**src/rtl/sipo_128.sv**
```systemverilog
// ---------------------------------------------------------------------------
// sipo_128 : serial-in / parallel-out byte assembler
//
// Collects NUM_WORDS bytes into one DATA_W*NUM_WORDS bit block. Every level
// change on Wr delivers one byte. It sits between the UART receiver and the
// AES core.
//
// Ports
//   clk           in   1               rising-edge clock
//   reset         in   1               synchronous, active-high
//   Wr            in   1               toggle-write strobe (each 0->1 or 1->0 = one byte)
//   serial_in     in   DATA_W          byte sampled on the edge that sees the toggle
//   parallel_out  out  DATA_W*NUM_WORDS assembled block, registered
//   full          out  1               block complete, registered
//
// Handshake: there is no valid/ready pair. A byte is accepted on every rising
// clk edge where Wr differs from its value one cycle earlier. The sender must
// hold serial_in stable on that edge. There is no back-pressure, so the
// upstream must not toggle faster than once per clock.
// ---------------------------------------------------------------------------
module sipo_128 #(
  parameter int DATA_W    = 8,
  parameter int NUM_WORDS = 16
) (
  input  logic                        clk,
  input  logic                        reset,
  input  logic                        Wr,
  input  logic [DATA_W-1:0]           serial_in,
  output logic [DATA_W*NUM_WORDS-1:0] parallel_out,
  output logic                        full
);

  localparam int BLK_W = DATA_W * NUM_WORDS;
  localparam int CNT_W = (NUM_WORDS > 1) ? $clog2(NUM_WORDS) : 1;
  localparam logic [CNT_W-1:0] LAST = CNT_W'(NUM_WORDS - 1);

  logic             wr_q;
  logic [CNT_W-1:0] count;
  logic             capture;

  // The toggle is detected against the registered strobe, so a byte is
  // captured on the very edge where the new Wr level is first seen.
  assign capture = (Wr != wr_q);

  always_ff @(posedge clk) begin
    // Track Wr even during reset. A level held through reset release then
    // looks "old" and does not fire a capture.
    wr_q <= Wr;
    if (reset) begin
      parallel_out <= '0;
      full         <= 1'b0;
      count        <= '0;
    end else if (capture) begin
      parallel_out <= {parallel_out[BLK_W-DATA_W-1:0], serial_in};
      if (count == LAST) begin
        count <= '0;
        full  <= 1'b1;
      end else begin
        // A capture while full lands here with count==0. It opens a new block
        // and clears full.
        count <= count + 1'b1;
        full  <= 1'b0;
      end
    end
  end

endmodule

```
**config.mk**
```make
export PLATFORM = asap7
export DESIGN_NAME = sipo_128
export DESIGN_NICKNAME = d
export VERILOG_FILES = /design/src/rtl/sipo_128.sv
export SDC_FILE = /design/constraint.sdc
export NUM_CORES = 1
export LEC_CHECK = 0
export ABC_CLOCK_PERIOD_IN_PS = 562
export BUFFER_PORTS_ARGS = -buffer_cell BUFx2_ASAP7_75t_R
export CORE_MARGIN = 1
export CORE_UTILIZATION = 45
export CORNER = TC
export CTS_BUF_LIST = BUFx8_ASAP7_75t_R
export DETAILED_ROUTE_END_ITERATION = 6
export PLACE_DENSITY = 0.72
export SETUP_SLACK_MARGIN = 2.0
export SYNTH_ARGS = -nofsm -noshare
export SYNTH_HDL_FRONTEND = slang
export SYNTH_SLANG_ARGS = --single-unit
```
**constraint.sdc**
```tcl
# times in ps, capacitances in fF
create_clock -name clk -period 562 [get_ports clk]
set_input_delay 56.2 -clock clk [delete_from_list [all_inputs] [get_ports clk]]
set_output_delay 56.2 -clock clk [all_outputs]
set_load 3 [all_outputs]
```
* Word-level counts from Yosys, hierarchy flattened *
Index checks and enable logic that the tools add are counted.

word-level totals
  ROM bits = 0
  bits in latches = 0
  word-level logic and storage cells = 9
  flip-flop bits (word level) = 134
  output and inout bits = 129
  RAM bits = 0
  memories kept = 0

cells by class
  reduce and logical (&&, ||, !) cells = 0
  bitwise gates (word level) = 0
  equality and inequality tests = 2
  shifts and indexed selects = 0
  div/mod/pow operators = 0
  $lt $le $gt $ge = 0
  multipliers = 0
  multiplexer cells = 2
  add/sub/neg operators = 1

operators with widths
  cell                                          number
  adder 4 x 1 -> 4 bit (second input constant)  1
  equality test 4 bit (second input constant)   1
  two-way mux 4 bit                             1
  two-way mux 1 bit                             1
  != test 1 bit                                 1

* Longest topological paths before layout *
Gate-level depths: netlist of the first run.

  word-level depth = 2
  gate-level depth with buffers = 5
  gate-level depth less buffers = 3

* Worst setup path before layout of the first run *
OpenSTA, ideal clock, no wires.

  path type = register to register
  from = reg wr_q
  to = reg parallel_out[109]
  path buffers = 2
  arrival = 187.6 ps
  required time = 541.8 ps
  path slack = 354.2 ps
  cell stages (with the launch flop) = 6
  cells stage by stage = DFFHQNx1 > XNOR2x2 > BUFx6f > BUFx6f > NAND2x1 > OA211x2

between the ends
  cells in the longest elaborated chain, start to end = 1

RTL lines
  what                    line  source
  start, declared         37    logic wr_q;
  start signal, assigned  48    wr_q <= Wr;
  != test 1 bit           43    assign capture = (Wr != wr_q);
  end signal, assigned    54    parallel_out <= {parallel_out[BLK_W-DATA_W-1:0], serial_in};
  end, declared           29    output logic [DATA_W*NUM_WORDS-1:0] parallel_out,

Every way passes these cells.
A chain may end at the register's enable or synchronous reset.

* Worst setup path after layout of the first run *
  from = reg wr_q
  to = reg parallel_out[74]

Same word-level chain as after synthesis.

==> results.toml, run 1 <==
[run_status]
outcome = "finished clean"

[critical_path]
worstPathCellList = "XNOR2x2 > BUFx10 > NAND2x1 > OA211x2"
cp_max_fo = 120
cp.arrival_ps = 347
critPathSlowestCell = "DFFHQNx1"
crit_buf_inv = 1
worst_path_dominant_cell_family = "flip-flops"
crit_path_start_kind = "register"
crit_path_end_kind = "register"
critPathKind = "register to register"
critPathRequiredTime_ps = 608
slowest_delay_ps = 59

[power_and_ir_drop]
cellPowerDensity_nw_per_um2 = 7973
power.share.sequential_pct = 47.6
clockPowerShare_pct = 30.8
intPower_mw = 0.5151
leakage_nw = 77.06
swShare_pct = 28.23
peakVddDrop_mv = 1.996
power.switching_mw = 0.2027
power_frac_comb_pct = 21.7

[worst_hold_path]
hold_class = "input port to register"

[yosys]
synth_most_common_cell = "DFFHQNx1"
synth_common_cells = "DFFHQNx1, INVx1, OA211x2"
netlist_area_sq_um = 76.37
synth_top_cells_by_area = "DFFHQNx1, OA211x2, NAND2x1"
avgSynthCellArea_sq_um = 0.1324
netlist-cell-type-count = 15
synth-seq-cells = 134
ys.flop_type = "DFFHQNx1"
synth_warnings = 1
seq_area_frac_synth_pct = 51.16
synth_largest_area_cell = "DFFHQNx1"
synth_nets = 588
synthCells = 577
synth_async_sr_flop_share_pct = 0
netlist.area_leader.share_pct = 51.16

[global_route]
grt-ovfl-total = 0
grt_max_degree = 133
grt_pass1_wl_microns = 2293
grt_pass1_vias = 4886
grt_use_total_pct = 7.725

[finish]
fill_cells = 848
drive_gt1_share_pct = 44.26
finish.utilization_pct = 54.74
nNetsFinal = 708
syn_to_final_growth_pct = 17.89
final_cell_area_sq_um = 90.03
diodes = 0

[timing]
final.period_utilization_pct = 53.48
layout_setup_ws_ps = 261.4
setup-tns-final_ps = 0
setup_violations = 0
min_period_ps = 300.6
hold_viol = 0
fmax_mhz = 3327
finClkSkew_ps = 4.487
hold_ws_ps = 5.766
drv_slew = 0
rsz0062_at_grt = "false"
max_slew_margin_pct = 19.51
worstMarginPinSlew_ps = 257.6

[floorplanning]
start_util_pct = 46.44
fp-row-count = 47
ios = 140
fp.dieH_microns = 15.03
core_area_sq_um = 164.5
fp.dieW_microns = 15.03
die_area_sq_um = 225.8

[detailed_routing]
drt-m2-wl_microns = 562
first_pass_iters = 4
ant_nets = 0
wl_microns = 1425
vias = 5168
wl_m4_microns = 147
wl_m3_microns = 644
drc_errors = 0
drt_iter0_markers = 190
routedWlPerCell_microns = 1.783
viasPerCell = 6.468

[clock_network]
post-cts-setup-buffers = 0
cts.sinks = 134
post_cts_resize_count = 0
tritoncts = "built"
path_clk_slew_ps = 15
clockRootBuffer = "BUFx8"
ctsLongestPathBuffers = 2
numCtsBuffers = 17
insertion_delay_ps = 62
ctsHtreeMaxLevel = 4
hold_buffers = 1

[place]
gp_congestion = 0.5508
hpwl_microns = 986.9
place_ws_ps = 293.1
dpl_cell_area_sq_um = 86.04
io_buffers = 139

[run]
cap_violations = 0
==> area by class of cell <==
class,count,area (sq um),share of cell area [%]
clock buffer,20,3.499,3.887
clock inverter,7,0.4228,0.4696
inverter,130,5.701,6.332
multi-input combinational,271,27.83,30.91
sequential,134,39.07,43.40
tap,94,2.741,3.045
timing repair buffer,143,10.76,11.95
==> layer usage <==
layer	GRT usage (%)	part of all wire, %
M5	3.348	4.9
M4	3.880	10
M6	0	0
M2	16.87	39
M7	0	0
M3	14.07	45
==> registers in the layout (all words and copies together) (netlist names) <==
| register | count |
|---|---|
| parallel_out | 128 |
| full | 1 |
| wr_q | 1 |
| count | 4 |
==> logic make-up (layout without fill, tap and decap cells) <==
group                  after synthesis  in the layout  synth area share (%)
AND/OR/NAND/NOR                    134            134                 15.35
buffers and inverters              172            300                 12.39
AO/OA/AOI/OAI                      134            134                 20.47
flip-flops                         134            134                 51.16
XOR/XNOR                             3              3                0.6300
==> power groups by stage <==
| stage | clock [mW] | sequential (mW) | combinational (mW) |
|---|---|---|---|
| final | 0.221 | 0.342 | 0.155 |
| after global routing | 0.232 | 0.343 | 0.162 |
| after CTS | 0.224 | 0.342 | 0.154 |
| after detailed placement | 0 | 0.350 | 0.153 |
| after global placement | 0 | 0.350 | 0.152 |
| after floorplan | 0 | 0.348 | 0.120 |
==> through the flow <==
| step | total power, mW | std cells |
|---|---|---|
| 6_report | 0.7178 | 799 |
| 3_3_place_gp | 0.5021 | 771 |
| 3_5_place_dp | 0.5034 | 771 |
| 4_1_cts | 0.7200 | 799 |
| 5_1_grt | 0.7374 | 799 |
| 2_1_floorplan | 0.4678 | 577 |
==> placed cells by master (no fill, tap or decap) <==
master    count
AND2x2        1
AND3x1        1
AOI21x1       1
BUFx10        2
BUFx2       140
BUFx6f        1
BUFx8        20
DFFHQNx1    134
INVx1       131
INVx2         4
INVx3         1
INVx4         1
NAND2x1     121
OA211x2     130
OAI21x1       3
OR2x2         9
OR3x1         2
XNOR2x2       2
XOR2x2        1
==> final timing paths <==
path	from	endpoint	slack [ps]	cells past startpoint
setup / recovery	wr_q$_DFF_P_	parallel_out[74]$_SDFFE_PP0P_	261	4
hold reg to reg	count[3]$_SDFFE_PP0P_	count[3]$_SDFFE_PP0P_	70	2
setup reg to reg	wr_q$_DFF_P_	parallel_out[74]$_SDFFE_PP0P_	261	4
hold / removal	reset	full$_SDFFE_PP0P_	6	2
Power figures use the tool's default switching activity.
==> run 2, diff against run 1 <==
Settings changed: ABC_CLOCK_PERIOD_IN_PS 562 to 270, PLACE_DENSITY 0.72 to 0.74.
Clock period 562 ps to 270 ps, I/O delays scaled along.
==> run 2 against run 1 <==
Critical endpoint is now parallel_out[80]$_SDFFE_PP0P_. Sequential cell count did not move. Final cell count rose by 1.9%. Sequential power rose by 110%. Register-to-register slack got worse by 230 ps. Highest routed layer unchanged. Sequential share of layout area fell by 0.75 points. First-iteration DRC count fell by 23%. Clock power rose by 130%. Die area did not move. Largest power group unchanged. Design area rose by 1.8%. Setup slack got worse by 230 ps. Core utilization rose by 0.97 points.
==> results.toml, run 2 (synthesized netlist as in run 1, its figures left out) <==
[clock_network]
ctsHtreeMaxLevel = 4
cts.sinks = 134
post_cts_resize_count = 0
path_clk_slew_ps = 15
clockRootBuffer = "BUFx8"
tritoncts = "built"
post-cts-setup-buffers = 0
numCtsBuffers = 17
insertion_delay_ps = 62
ctsLongestPathBuffers = 2

[timing]
finClkSkew_ps = 4.254
hold_ws_ps = 8.313
worstMarginPinSlew_ps = 81.33
max_slew_margin_pct = 74.59
final.period_utilization_pct = 87.22
setup-tns-final_ps = 0
rsz0062_at_grt = "false"
fmax_mhz = 4246
min_period_ps = 235.5
setup_violations = 0
drv_slew = 0
hold_viol = 0

[critical_path]
critPathRequiredTime_ps = 318
cp.arrival_ps = 284
crit_start = "wr_q$_DFF_P_"
r2r_cells = 4
crit_path_start_kind = "register"
r2r_slack_ps = 34
crit_path_end_kind = "register"
cp_max_fo = 63
reg2reg_to = "parallel_out[80]$_SDFFE_PP0P_"
endpoint = "parallel_out[80]$_SDFFE_PP0P_"
critPathKind = "register to register"
worstReg2RegStart = "wr_q$_DFF_P_"

[power_and_ir_drop]
power.switching_mw = 0.4526
leakage_nw = 79.04
clockPowerShare_pct = 33.1
intPower_mw = 1.090
cellPowerDensity_nw_per_um2 = 16840
swShare_pct = 29.33
peakVddDrop_mv = 4.099
power_frac_comb_pct = 20.8
power.share.sequential_pct = 46.0

[run_status]
outcome = "finished clean"

[floorplanning]
core_area_sq_um = 164.5
fp-row-count = 47
ios = 140
die_area_sq_um = 225.8
start_util_pct = 46.44
fp.dieH_microns = 15.03
fp.dieW_microns = 15.03

[finish]
largest_register = "parallel_out"
final_cell_mix = "BUFx2, DFFHQNx1, OA211x2"
nNetsFinal = 718
largest_reg_flops = 128
multi_input_area_sq_um = 27.83
fill_cells = 858
layout_commonest_cell = "BUFx2"
syn_to_final_growth_pct = 19.97
seq_area_sq_um = 39.07
reg.largest.list = "parallel_out: 128 flops, count: 4 flops"
finalNonFillerCells = 814
drive_gt1_share_pct = 45.69
diodes = 0

[place]
hpwl_microns = 1041
dp.cells = 778
io_buffers = 139
gp_congestion = 0.5755

[detailed_routing]
drc_errors = 0
routedWlPerCell_microns = 1.791
first_pass_iters = 4
wl_microns = 1458
viasPerCell = 6.355
vias = 5173
drt_iter0_markers = 147
ant_nets = 0

[global_route]
grt_pass1_vias = 4908
grt-ovfl-total = 0
grt_max_degree = 64
grt_pass1_wl_microns = 2314
grt_use_total_pct = 7.857

[run]
cap_violations = 0

[worst_hold_path]
hold_class = "input port to register"
-- run 2: cell count changes in the layout (fill, tap and decap cells not counted) --
| cell | previous run | this run |
|---|---|---|
| BUFx6f | 1 | 5 |
| INVx4 | 1 | 3 |
| BUFx2 | 140 | 143 |
| INVx1 | 131 | 129 |
| BUFx10 | 2 | 1 |
| BUFx3 | 0 | 4 |
| INVx6 | 0 | 2 |
| BUFx8 | 20 | 21 |
| INVx3 | 1 | 3 |
-- run 2: worst min-delay path by stage --
stage	startpoint	to	slack [ps]	cells past startpoint
global route	reset	full$_SDFFE_PP0P_	5	4
finish	reset	full$_SDFFE_PP0P_	8	4
global placement	Wr	wr_q$_DFF_P_	39	1
detailed placement	Wr	wr_q$_DFF_P_	39	1
CTS	reset	full$_SDFFE_PP0P_	6	4
floorplan	Wr	wr_q$_DFF_P_	16	0
-- run 2: cell type report --
type | instances | share of cell area [%]
clock buffers | 21 | 4.010
multi-input cells | 271 | 30.38
repair buffers | 153 | 12.78
clock inverters | 11 | 0.9707
inverters | 130 | 6.222
well taps | 94 | 2.992
flip-flops and latches | 134 | 42.65
-- run 2: timing repair --
item,in CTS,in global routing
hold buffers,4,0
setup endpoints to repair,0,0
hold endpoints to repair,2,0
-- run 2: layer usage --
layer	vias to the layer above	wire (microns)	GRT usage, %
M7	-	0	0
M6	0	0	0
M5	0	54	2.859
M4	73	165	4.889
M3	277	657	14.43
M2	2726	579	16.65
M1	2097	-	-
-- run 2: per-stage QoR --
stage	total power, mW	area [sq um]	util, %	worst slack, ps
final	1.543	91.62	55.71	34.50
after global routing	1.588	91.62	55.71	26.23
after CTS	1.553	91.62	55.71	39.74
after detailed placement	1.050	86.77	52.76	37.45
after global placement	1.048	86.77	52.76	39.08
after floorplan	0.9737	76.37	-	62.24
-- run 2: power groups by stage --
stage               clock [mW]  sequential (mW)  combinational [mW]
finish                   0.511            0.710               0.321
global route             0.536            0.713               0.338
CTS                      0.518            0.711               0.324
detailed placement           0            0.729               0.322
global placement             0            0.729               0.319
floorplan                    0            0.724               0.250
-- run 2: critical path: stages (launching register included) --
cell and delay (ps):
DFFHQNx1 58, XNOR2x2 53, BUFx10 43, NAND2x1 21
OA211x2 29
==> run 3, diff against run 2 <==
Settings changed: CTS_BUF_LIST BUFx8_ASAP7_75t_R to unset.
==> run 3 against run 2 <==
Count of clock-buffer cells in the layout grew 6. Final cell count grew 1.4%. Setup slack lost 5.7 ps. Non-clock buffer count grew 11. Die area is the same. Critical path depth is the same.
==> results.toml, run 3 (synthesized netlist as in run 1, its figures left out) <==
[run_status]
outcome = "finished clean"

[clock_network]
cts.sinks = 134
tritoncts = "built"
path_clk_slew_ps = 14
clockRootBuffer = "BUFx4"
ctsLongestPathBuffers = 2
numCtsBuffers = 17
ctsHtreeMaxLevel = 4
post-cts-setup-buffers = 0
insertion_delay_ps = 83

[critical_path]
r2r_cells = 4
slowest_delay_ps = 57
critPathSlowestCell = "DFFHQNx1"
crit_path_start_kind = "register"
worst_path_dominant_cell_family = "flip-flops"
worstPathCellList = "XNOR2x2 > BUFx10 > NAND2x1 > OA211x2"
r2r_slack_ps = 29
cp.arrival_ps = 309
critPathRequiredTime_ps = 338
critPathKind = "register to register"
crit_cells = 4
cp_max_fo = 63
crit_buf_inv = 1
crit_path_end_kind = "register"

[power_and_ir_drop]
peakVddDrop_mv = 5.385
cellPowerDensity_nw_per_um2 = 18410
leakage_nw = 83.02

[detailed_routing]
routedWlPerCell_microns = 1.781
drt_iter0_markers = 176
viasPerCell = 6.272
wl_microns = 1469
drc_errors = 0
vias = 5174
first_pass_iters = 4
ant_nets = 0

[finish]
largest_register = "parallel_out"
syn_to_final_growth_pct = 23.18
final_cell_mix = "BUFx2, DFFHQNx1, OA211x2"
reg.largest.list = "parallel_out: 128 flops, count: 4 flops"
layout_commonest_cell = "BUFx2"
finish.utilization_pct = 57.20
diodes = 0
drive_gt1_share_pct = 46.51
nNetsFinal = 729
largest_reg_flops = 128

[global_route]
grt_pass1_wl_microns = 2352
grt-ovfl-total = 0
grt_use_total_pct = 8.019
grt_pass1_vias = 4977
grt_max_degree = 64

[timing]
worstMarginPinSlew_ps = 91.51
setup-tns-final_ps = 0
hold_viol = 0
drv_slew = 0
fmax_mhz = 4146
final.period_utilization_pct = 89.33
rsz0062_at_grt = "false"
max_slew_margin_pct = 71.40
setup_violations = 0
finClkSkew_ps = 4.950
min_period_ps = 241.2

[run]
cap_violations = 0

[place]
gp_congestion = 0.5755
hpwl_microns = 1041
io_buffers = 139

[floorplanning]
fp-row-count = 47
die_area_sq_um = 225.8
fp.dieW_microns = 15.03
start_util_pct = 46.44
fp.dieH_microns = 15.03
ios = 140
core_area_sq_um = 164.5

[worst_hold_path]
holdPathStages = 4
hold_class = "input port to register"
[run 3: worst paths after layout]
path / endpoint / from
setup reg to reg: parallel_out[74]$_SDFFE_PP0P_ / wr_q$_DFF_P_
hold reg to reg: count[3]$_SDFFE_PP0P_ / count[3]$_SDFFE_PP0P_
setup / recovery: parallel_out[74]$_SDFFE_PP0P_ / wr_q$_DFF_P_
hold / removal: wr_q$_DFF_P_ / Wr
[run 3: area by class of cell]
type | instances | area (sq um)
fillers | 844 | 70.39
flip-flops and latches | 134 | 39.07
multi-input cells | 271 | 27.83
repair buffers | 164 | 12.51
clock buffers | 27 | 5.759
inverters | 130 | 5.701
well taps | 94 | 2.741
clock inverters | 5 | 0.4520
[run 3: timing repair]
action,CTS,global route
hold buffers,14,1
endpoints found under the hold margin,10,1
gates resized for setup,0,0
[run 3: where the power goes]
part	switching (mW)	internal [mW]	leakage, nW
Clock	0.245	0.452	9.18
Combinational	0.181	0.143	43.6
Sequential	0.0399	0.671	30.2
[run 3: stage by stage]
| step | area [sq um] | worst slack, ps | total power, mW | cells | hold slack [ps] |
|---|---|---|---|---|---|
| 6_report | 94.07 | 28.82 | 1.731 | 825 | 6.678 |
| 5_1_grt | 94.07 | 29.04 | 1.779 | 825 | 1.855 |
| 4_1_cts | 94.00 | 37.85 | 1.742 | 824 | 0.6058 |
| 3_5_place_dp | 86.77 | 37.45 | 1.050 | 778 | 39.37 |
| 3_3_place_gp | 86.77 | 39.08 | 1.048 | 778 | 39.04 |
| 2_1_floorplan | 76.37 | 62.24 | 0.9737 | 577 | 16.39 |
[run 3: worst reg2reg max path: stages (launching register included)]
cell and delay [ps]:
DFFHQNx1 57, XNOR2x2 53, BUFx10 41, NAND2x1 46, OA211x2 30
[run 3: routing by layer]
metal	GRT usage, %	vias to the layer above	wire [microns]
M2	16.94	2698	571
M3	14.77	278	671
M4	4.941	79	171
M1	-	2119	-
M6	0	0	0
M7	0	-	0
M5	2.968	0	54
